File: config.mk
export PLATFORM = ihp-sg13g2
export DESIGN_NAME = irq_priority_controller
export DESIGN_NICKNAME = d
export VERILOG_FILES = /design/src/rtl/irq_priority_controller.sv
export SDC_FILE = /design/constraint.sdc
export NUM_CORES = 1
export LEC_CHECK = 0
export ABC_AREA = 1
export BUFFER_PORTS_ARGS = -buffer_cell sg13g2_buf_1
export CAP_MARGIN = 25
export CORE_UTILIZATION = 30
export CTS_CLUSTER_DIAMETER = 100
export DETAILED_ROUTE_END_ITERATION = 6
export PLACE_DENSITY = 0.6
export RECOVER_POWER = 25
export SYNTH_ARGS = -nofsm -noshare
export SYNTH_HDL_FRONTEND = slang
export SYNTH_SLANG_ARGS = --single-unit
File: constraint.sdc
create_clock -name clk -period 1.85 [get_ports clk]
set_clock_uncertainty 0.2 [all_clocks]
set_input_delay 0.37 -clock clk [delete_from_list [all_inputs] [get_ports clk]]
set_output_delay 0.37 -clock clk [all_outputs]
set_load 0.05 [all_outputs]
File: src/rtl/irq_priority_controller.sv
// Registered 8-input interrupt front-end: synchronise, latch pending, mask,
// resolve the highest unmasked index and run a single irq/ack/eoi handshake.
module irq_priority_controller #(
    parameter int unsigned N_SYNC     = 2,
    parameter bit          EDGE_MODE  = 1'b1,
    parameter logic [7:0]  RESET_MASK = 8'h00
) (
    input  logic       clk,
    input  logic       rst,
    input  logic [7:0] req,
    input  logic       mask_wr,
    input  logic [7:0] mask_in,
    input  logic       ack,
    input  logic       eoi,
    output logic       irq,
    output logic [2:0] vector,
    output logic [7:0] pending,
    output logic [7:0] in_service,
    output logic [7:0] mask
);

    typedef enum logic [1:0] {
        IDLE,
        ASSERT,
        SERVICE
    } state_t;

    logic [N_SYNC-1:0][7:0] sync_q;
    logic [7:0]             s_prev_q;
    logic [7:0]             s;
    logic [7:0]             set_vec;
    logic [7:0]             clr_vec;
    logic [7:0]             pending_q;
    logic [7:0]             mask_q;
    logic [7:0]             eligible;
    logic [2:0]             winner;

    state_t     state_q, state_d;
    logic       irq_q, irq_d;
    logic [2:0] vector_q, vector_d;
    logic [7:0] in_service_q, in_service_d;

    assign s        = sync_q[N_SYNC-1];
    assign set_vec  = EDGE_MODE ? (s & ~s_prev_q) : s;
    assign eligible = pending_q & ~mask_q;

    // NOTE: sequential state uses non-blocking assignments so every flop samples
    // pre-edge values regardless of statement order.
    always_ff @(posedge clk or posedge rst) begin
        if (rst) begin
            sync_q    <= '0;
            s_prev_q  <= '0;
            pending_q <= '0;
            mask_q    <= RESET_MASK;
        end else begin
            sync_q    <= {sync_q[N_SYNC-2:0], req};
            s_prev_q  <= s;
            // A set arriving on the same edge as an ack-clear must survive.
            pending_q <= (pending_q & ~clr_vec) | set_vec;
            if (mask_wr) begin
                mask_q <= mask_in;
            end
        end
    end

    // Ascending scan: the last hit is the highest eligible index.
    always_comb begin
        winner = '0;
        for (int i = 0; i < 8; i++) begin
            if (eligible[i]) begin
                winner = 3'(i);
            end
        end
    end

    always_ff @(posedge clk or posedge rst) begin
        if (rst) begin
            state_q      <= IDLE;
            irq_q        <= 1'b0;
            vector_q     <= '0;
            in_service_q <= '0;
        end else begin
            state_q      <= state_d;
            irq_q        <= irq_d;
            vector_q     <= vector_d;
            in_service_q <= in_service_d;
        end
    end

    // NOTE: every signal driven here gets a default first so no path infers a latch.
    always_comb begin
        state_d      = state_q;
        irq_d        = irq_q;
        vector_d     = vector_q;
        in_service_d = in_service_q;
        clr_vec      = '0;
        case (state_q)
            IDLE: begin
                irq_d = 1'b0;
                if (|eligible) begin
                    vector_d = winner;
                    irq_d    = 1'b1;
                    state_d  = ASSERT;
                end
            end
            ASSERT: begin
                // vector stays frozen here; later higher-priority arrivals wait.
                if (ack) begin
                    clr_vec      = 8'b1 << vector_q;
                    in_service_d = 8'b1 << vector_q;
                    irq_d        = 1'b0;
                    state_d      = SERVICE;
                end else if (!eligible[vector_q]) begin
                    irq_d   = 1'b0;
                    state_d = IDLE;
                end
            end
            SERVICE: begin
                irq_d = 1'b0;
                if (eoi) begin
                    in_service_d = '0;
                    state_d      = IDLE;
                end
            end
            default: begin
                irq_d   = 1'b0;
                state_d = IDLE;
            end
        endcase
    end

    assign irq        = irq_q;
    assign vector     = vector_q;
    assign pending    = pending_q;
    assign in_service = in_service_q;
    assign mask       = mask_q;

endmodule
==> impl_metrics.yaml, run 1 <==
route:
  finalWirelength_microns: 6560
  wl_per_cell_microns: 23.9
  avgViaCountPerCell: 5.24
  ant_nets: 0
  drc: 0
  first_pass_iters: 4
  via_count: 1437
  drt_iter0_drc: 76
min_path:
  min_delay_path_depth: 0
  min_path_type: "reg2reg"
  hold_end: "s[4]"
  min-delay-start: "sync_q[4]"
critical_path:
  path_cells: "buf_1"
  worstReg2RegEnd: "irq"
  cp_num_buf_inv: 1
  slowest_delay_ns: 0.27
  worstReg2RegStart: "vector[0]"
  cp.arrival_ns: 0.75
  startpoint_type: "flop"
  cp_top_family: "flip-flops"
  ff2ff_path_depth: 8
  cp_max_fo: 6
  endpoint_kind: "primary output"
  cp_slowest_cell: "dfrbpq_1"
  crit_type: "reg2out"
  rrSetupSlack_ns: 0.76
  crit_required_ns: 1.28
global_route:
  antenna_found_initial: 0
  grt_pass1_vias: 1571
  grt_max_degree: 9
  grt_usage_pct: 4.40
  globalRouteOverflowTotal: 0
  grt_pass1_wl_microns: 10200
sta:
  tightest_slew_ns: 0.239
  slew_headroom_pct: 90.5
  hold_slack_ns: -0.000752
  setup_viol: 0
  tns_ns: 0
  drv_fanout: 0
  fin_crit_ns: 1.32
  rsz0062_at_grt: "false"
  min_period_over_period_pct: 71.5
  max_freq_mhz: 757
  hold_violations: 2
  drv_slew: 0
cts:
  cts_buffers: 9
  cts_sinks: 54
  cts_resized: 0
  cts_max_level: 3
  insertion_delay_ns: 0.24
  cts-root-buf: "buf_4"
  clk_pin_slew_ns: 0.05
  postCtsSetupRepairBufs: 0
  clk_path_buf_depth: 2
  cts_tree: "done"
floorplan:
  core_area_sq_um: 12200
  tap_cells: 0
  rows: 29
  start_util_pct: 30.8
  die_area_sq_um: 21600
  die_h_microns: 147
  io_pins: 49
  die_w_microns: 147
layout:
  layout-drive-gt1-share_pct: 10.9
  fin_area_sq_um: 4550
  finalNetCount: 295
  final_core_util_pct: 37.3
  antenna_cells: 0
  areaGrowthSynthToFinish_pct: 20.9
  nFillCells: 786
  final_cell_mix: "buf_1, dfrbpq_1, o21ai_1"
  final_common_cell: "buf_1"
placed_design:
  place_area_sq_um: 4180
  globalplace.congestion: 0.494
  hpwl_microns: 5220
  numPortBuffers: 48
power:
  leakagePower_nw: 499
  cellPowerDensity_nw_per_um2: 687
  ir_worst_vdd_mv: 5.61
run_status:
  status: "finished, violations left"
  violations: "negative hold slack"
logic_synthesis:
  ys_seq_area_share_pct: 70.3
  avgSynthCellArea_sq_um: 19.6
  ys_types: 17
  ys_seq_elements: 54
  synthesis.nets: 213
  netlist_instances: 192
  ys_warn_count: 1
  synth_area_sq_um: 3760
flow_run:
  maxCapViolations: 0
## synthesized netlist by cell type (all sizes together)
cell	count	area [sq um]
nor2	15	123
nand2b	1	9.07
dfrbpq	54	2650
nor2b	1	12.7
mux2	3	54.4
nor3	1	9.07
a21oi	4	36.3
buf	2	16.3
nand2	30	232
nand3	14	127
inv	36	216
o21ai	31	281
## state kept, by name, summed over array words and instances (netlist names)
name,count
in_service,8
mask,8
pending,8
state_q,2
sync_q,8
vector,3
s,8
irq,1
s_prev_q,8
## cell families after synthesis
family | count (synthesis) | synth area share (%)
mux | 3 | 1.45
flops | 54 | 70.3
simple gates | 62 | 13.6
buf+inv | 38 | 6.17
compound gates | 35 | 8.44
## layout make-up
class	instances	area (sq um)	share of cell area (%)
Sequential cell	54	2650	58.1
Multi-Input combinational cell	100	885	19.5
Timing Repair Buffer	73	662	14.6
Inverter	36	216	4.74
Clock buffer	9	131	2.87
Clock inverter	2	10.9	0.239
## per-stage QoR
stage	cells	total power, mW	setup slack, ns	hold slack, ns
finish	274	3.12	0.528	-0.000752
CTS	266	3.15	0.512	0.00169
global route	274	3.28	0.471	0.0107
global placement	249	2.71	0.589	-0.0164
floorplan	192	2.50	0.126	-0.0164
detailed placement	249	2.73	0.536	-0.0158
## worst max-delay path by stage
stage | startpoint | to | slack [ns] | cells after the start
final | vector[0] | vector[0] | 0.53 | 1
after global routing | vector[0] | vector[0] | 0.47 | 1
after CTS | vector[0] | vector[0] | 0.51 | 1
after detailed placement | ack | in_service[6] | 0.54 | 5
after global placement | ack | in_service[0] | 0.59 | 5
after floorplan | rst | in_service[0] | 0.13 | 1
## per-layer routing
metal	vias to the layer above	routed length [microns]	global-route usage [%]
Metal1	815	-	-
Metal2	613	3700	11.2
Metal3	9	2820	6.92
Metal4	0	43	0
Metal5	-	0	0
## where the power goes
group	internal [mW]	switching [mW]	total (mW)
registers	1.82	0.0967	1.92
logic	0.207	0.583	0.789
clock network	0.183	0.236	0.419
total	2.21	0.915	3.12
## timing repair
item / CTS / global route
endpoints found under the hold margin: 6 / 8
endpoints found under the setup margin: 0 / 0
hold buffers: 6 / 8
No activity file was read; power rests on OpenSTA's default activity.
==> run 2: changes to the inputs <==
clock period = 1.4 ns   (was 1.85 ns; I/O delays follow)
==> run 2 against run 1 <==
Core utilization increased by 0.52 points. Sequential power increased by 32%. Clock power increased by 33%. Count of clock-buffer cells in the layout unchanged. Wire length about the same. Flip-flop and latch count unchanged. Largest power group unchanged. Global-route usage increased by 0.093 points. Cell area increased by 1.4%. First-iteration DRC count decreased by 42%. The flow still finishes with violations (negative hold slack).
==> impl_metrics.yaml, run 2 (synthesis gave the netlist of run 1 again) <==
sta:
  hold_violations: 1
  max_freq_mhz: 815
  drv_fanout: 0
  rsz0062_at_grt: "false"
  min_period_over_period_pct: 87.7
  layout_setup_ws_ns: 0.173
  fin_crit_ns: 1.23
  tns_ns: 0
  hold_slack_ns: -0.00193
  slew_headroom_pct: 79.7
  setup_viol: 0
  tightest_slew_ns: 0.508
  drv_slew: 0
floorplan:
  die_h_microns: 147
  tap_cells: 0
  rows: 29
  die_area_sq_um: 21600
  io_pins: 49
  core_area_sq_um: 12200
  die_w_microns: 147
  start_util_pct: 30.8
power:
  leakagePower_nw: 494
  combPwrFrac_pct: 25.0
  cellPowerDensity_nw_per_um2: 896
  switchingPower_mw: 1.21
  ir_worst_vdd_mv: 6.82
  switching_share_pct: 29.3
  power_frac_clock_pct: 13.4
  p_int_mw: 2.92
  seqPwrFrac_pct: 61.6
layout:
  final_common_cell: "buf_1"
  areaGrowthSynthToFinish_pct: 22.6
  stdcell_count: 278
  final_cell_mix: "buf_1, dfrbpq_1, o21ai_1"
  antenna_cells: 0
  layout-drive-gt1-share_pct: 10.4
  finalNetCount: 299
global_route:
  grt_max_degree: 9
  grt_pass1_vias: 1576
  grt_usage_pct: 4.49
  grt_pass1_wl_microns: 10400
  globalRouteOverflowTotal: 0
  antenna_found_initial: 0
cts:
  cts_resized: 0
  cts_tree: "done"
  cts_max_level: 3
  cts-root-buf: "buf_4"
  cts_buffers: 9
  clk_pin_slew_ns: 0.05
  clk_path_buf_depth: 2
  insertion_delay_ns: 0.23
  cts_sinks: 54
critical_path:
  endpoint_kind: "primary output"
  crit_required_ns: 0.92
  cp_max_fo: 6
  startpoint_type: "flop"
  slowest_delay_ns: 0.27
  crit_type: "reg2out"
  cp_slowest_cell: "dfrbpq_1"
  cp_num_buf_inv: 1
  cp_top_family: "flip-flops"
  path_cells: "buf_1"
  cp.arrival_ns: 0.75
  rrSetupSlack_ns: 0.21
route:
  drc: 0
  dr_wl_metal3_microns: 2780
  drt_iter0_drc: 44
  wl_per_cell_microns: 23.6
  first_pass_iters: 4
  wl_metal4_microns: 155
  ant_nets: 0
  finalWirelength_microns: 6560
  avgViaCountPerCell: 5.35
  drt-metal2-wl_microns: 3620
  via_count: 1486
run_status:
  status: "finished, violations left"
  violations: "negative hold slack"
placed_design:
  dp_cells: 249
  hpwl_microns: 5210
  numPortBuffers: 48
  globalplace.congestion: 0.489
  dp_slack_ns: 0.0991
flow_run:
  maxCapViolations: 0
min_path:
  min_path_type: "reg2reg"
[run 2: cell types whose count changed in the layout (fill, tap and decap cells not counted), sizes merged]
cell,previous run,this run
dlygate4sd3,14,18
[run 2: final timing paths]
path	start	endpoint	cells past startpoint
worst max-delay path	vector[0]	vector[0]	1
min in group asynchronous	rst	s_prev_q[6]	2
worst max register to register	state_q[0]	in_service[6]	4
max in group asynchronous	rst	sync_q[3]	4
worst min register to register	sync_q[6]	s[6]	0
worst min-delay path	sync_q[6]	s[6]	0
[run 2: power groups by stage]
stage | Combinational [mW] | Sequential [mW] | Clock (mW)
finish | 1.03 | 2.54 | 0.556
global route | 1.14 | 2.58 | 0.636
CTS | 1.05 | 2.55 | 0.577
detailed placement | 1.02 | 2.58 | 0
global placement | 1.01 | 2.57 | 0
floorplan | 0.391 | 2.91 | 0
[run 2: metrics by stage]
stage                     instance area, sq um  hold WS (ns)  util [%]  total power, mW
after floorplan                           3760       -0.0164         -             3.30
after global placement                    4200       -0.0162      34.4             3.58
after detailed placement                  4200       -0.0158      34.4             3.60
after CTS                                 4620     0.0000461      37.8             4.18
after global routing                      4610       0.00257      37.8             4.35
final                                     4610      -0.00193      37.8             4.13
[run 2: layer usage]
layer | global-route usage, % | vias up | share of wire [%]
Metal1 | - | 826 | -
Metal2 | 11.6 | 639 | 55
Metal3 | 6.89 | 21 | 42
Metal4 | 0 | 0 | 2.4
Metal5 | 0 | - | 0
[run 2: cell type report]
| cell class | count | area [sq um] |
|---|---|---|
| timing repair buffer | 77 | 726 |
| sequential | 54 | 2650 |
| fill | 794 | 7590 |
| inverter | 36 | 216 |
| multi-input combinational | 100 | 885 |
| clock buffer | 9 | 131 |
| clock inverter | 2 | 10.9 |
[run 2: timing repair]
| action | in CTS | in global routing |
|---|---|---|
| setup buffers | 0 | 0 |
| hold endpoints to repair | 17 | 1 |
| hold buffers | 17 | 1 |
==> run 3: changes to the inputs <==
GPL_TIMING_DRIVEN = 0   (was default)
==> run 3 against run 2 <==
Clock power fell by 0.7%. Largest cell class unchanged. First-iteration DRC count rose by 27%. Cell area rose by 0.67%. Sequential power barely moved. Sequential share of layout area fell by 0.38 points. Via count fell by 0.61%. Wire length fell by 0.18%. Combinational power barely moved. Critical path depth rose by 5. Final cell count rose by 1.1%. The flow now finishes without violations. Die area did not move.
==> impl_metrics.yaml, run 3 (synthesis gave the netlist of run 1 again) <==
run_status:
  status: "finished, final reports clean"
sta:
  min_period_over_period_pct: 89.6
  rsz0062_at_grt: "false"
  drv_slew: 0
  setup_viol: 0
  fin_crit_ns: 1.25
  tightest_slew_ns: 0.238
  max_freq_mhz: 797
  slew_headroom_pct: 90.5
  drv_fanout: 0
  hold_violations: 0
  tns_ns: 0
cts:
  cts_resized: 0
  cts_max_level: 3
  cts_tree: "done"
  clk_pin_slew_ns: 0.05
  cts_hold_buffers: 19
  clk_path_buf_depth: 2
  postCtsSetupRepairBufs: 0
  insertion_delay_ns: 0.24
  cts_buffers: 9
  cts_sinks: 54
  cts-root-buf: "buf_4"
power:
  cellPowerDensity_nw_per_um2: 891
  leakagePower_nw: 494
  power_mw: 4.14
  ir_worst_vdd_mv: 9.11
placed_design:
  numPortBuffers: 48
  dp_cells: 251
  hpwl_microns: 5180
  globalplace.congestion: 0.485
  place_area_sq_um: 4190
critical_path:
  rrSetupSlack_ns: 0.32
  crit_required_ns: 1.25
  crit_type: "in2async"
  cp.arrival_ns: 1.11
  endpoint_kind: "async pin"
  startpoint_type: "primary input"
  cp_max_fo: 8
floorplan:
  io_pins: 49
  die_h_microns: 147
  rows: 29
  die_area_sq_um: 21600
  start_util_pct: 30.8
  tap_cells: 0
  core_area_sq_um: 12200
  die_w_microns: 147
layout:
  fin_area_sq_um: 4640
  layout-drive-gt1-share_pct: 10.3
  multi_input_area_sq_um: 885
  nFillCells: 792
  finalNetCount: 302
  areaGrowthSynthToFinish_pct: 23.4
  final_common_cell: "buf_1"
  final_cell_mix: "buf_1, dfrbpq_1, o21ai_1"
  seq_area_sq_um: 2650
  antenna_cells: 0
  stdcell_count: 281
route:
  drc: 0
  via_count: 1477
  avgViaCountPerCell: 5.26
  first_pass_iters: 4
  finalWirelength_microns: 6550
  ant_nets: 0
  drt_iter0_drc: 56
  wl_per_cell_microns: 23.3
global_route:
  grt_pass1_wl_microns: 10500
  grt_pass1_vias: 1661
  globalRouteOverflowTotal: 0
  grt_max_degree: 9
  antenna_found_initial: 0
  grt_usage_pct: 4.51
flow_run:
  maxCapViolations: 0
min_path:
  min_path_type: "reg2reg"
[run 3: final cells by class]
type / instances / share of cell area, %
clock buffers: 9 / 2.81
multi-input cells: 100 / 19.1
plain buffers: 2 / 0.352
flip-flops and latches: 54 / 57.0
clock inverters: 2 / 0.234
inverters: 36 / 4.69
repair buffers: 78 / 15.9
[run 3: path summary, 6_finish.rpt]
| path | end | depth (start not counted) | startpoint |
|---|---|---|---|
| max in group clk | vector[0] | 1 | vector[0] |
| worst max register to register | pending[4] | 6 | state_q[1] |
| worst max-delay path | in_service[0] | 6 | rst |
| worst min register to register | s[7] | 0 | sync_q[7] |
| worst min-delay path | s[7] | 0 | sync_q[7] |
| min in group asynchronous | state_q[1] | 3 | rst |
[run 3: metrics by stage]
| step | setup WS [ns] | hold WS (ns) | utilization, % |
|---|---|---|---|
| floorplan | 0.248 | -0.0164 | - |
| global placement | 0.000623 | -0.0162 | 33.7 |
| detailed placement | -0.156 | -0.0158 | 34.3 |
| CTS | 0.0964 | 0.000544 | 38.0 |
| global route | 0.0187 | 0.00163 | 38.0 |
| finish | 0.146 | 0.00363 | 38.0 |
[run 3: worst max-delay path, stage by stage]
cell and delay (ns):
buf_1 0.06, inv_2 0.02, buf_1 0.12, buf_1 0.14
buf_1 0.22, buf_1 0.26
[run 3: power by group]
group / total (mW) / internal, mW / switching (mW)
Sequential: 2.52 / 2.41 / 0.120
Combinational: 1.06 / 0.283 / 0.778
Clock: 0.552 / 0.241 / 0.311
[run 3: per-layer routing]
metal   wire length (microns)  vias up  GRT usage (%)
Metal5                      0        -              0
Metal4                     28        0              0
Metal1                      -      828              -
Metal2                   3640      643           11.6
Metal3                   2880        6           7.00
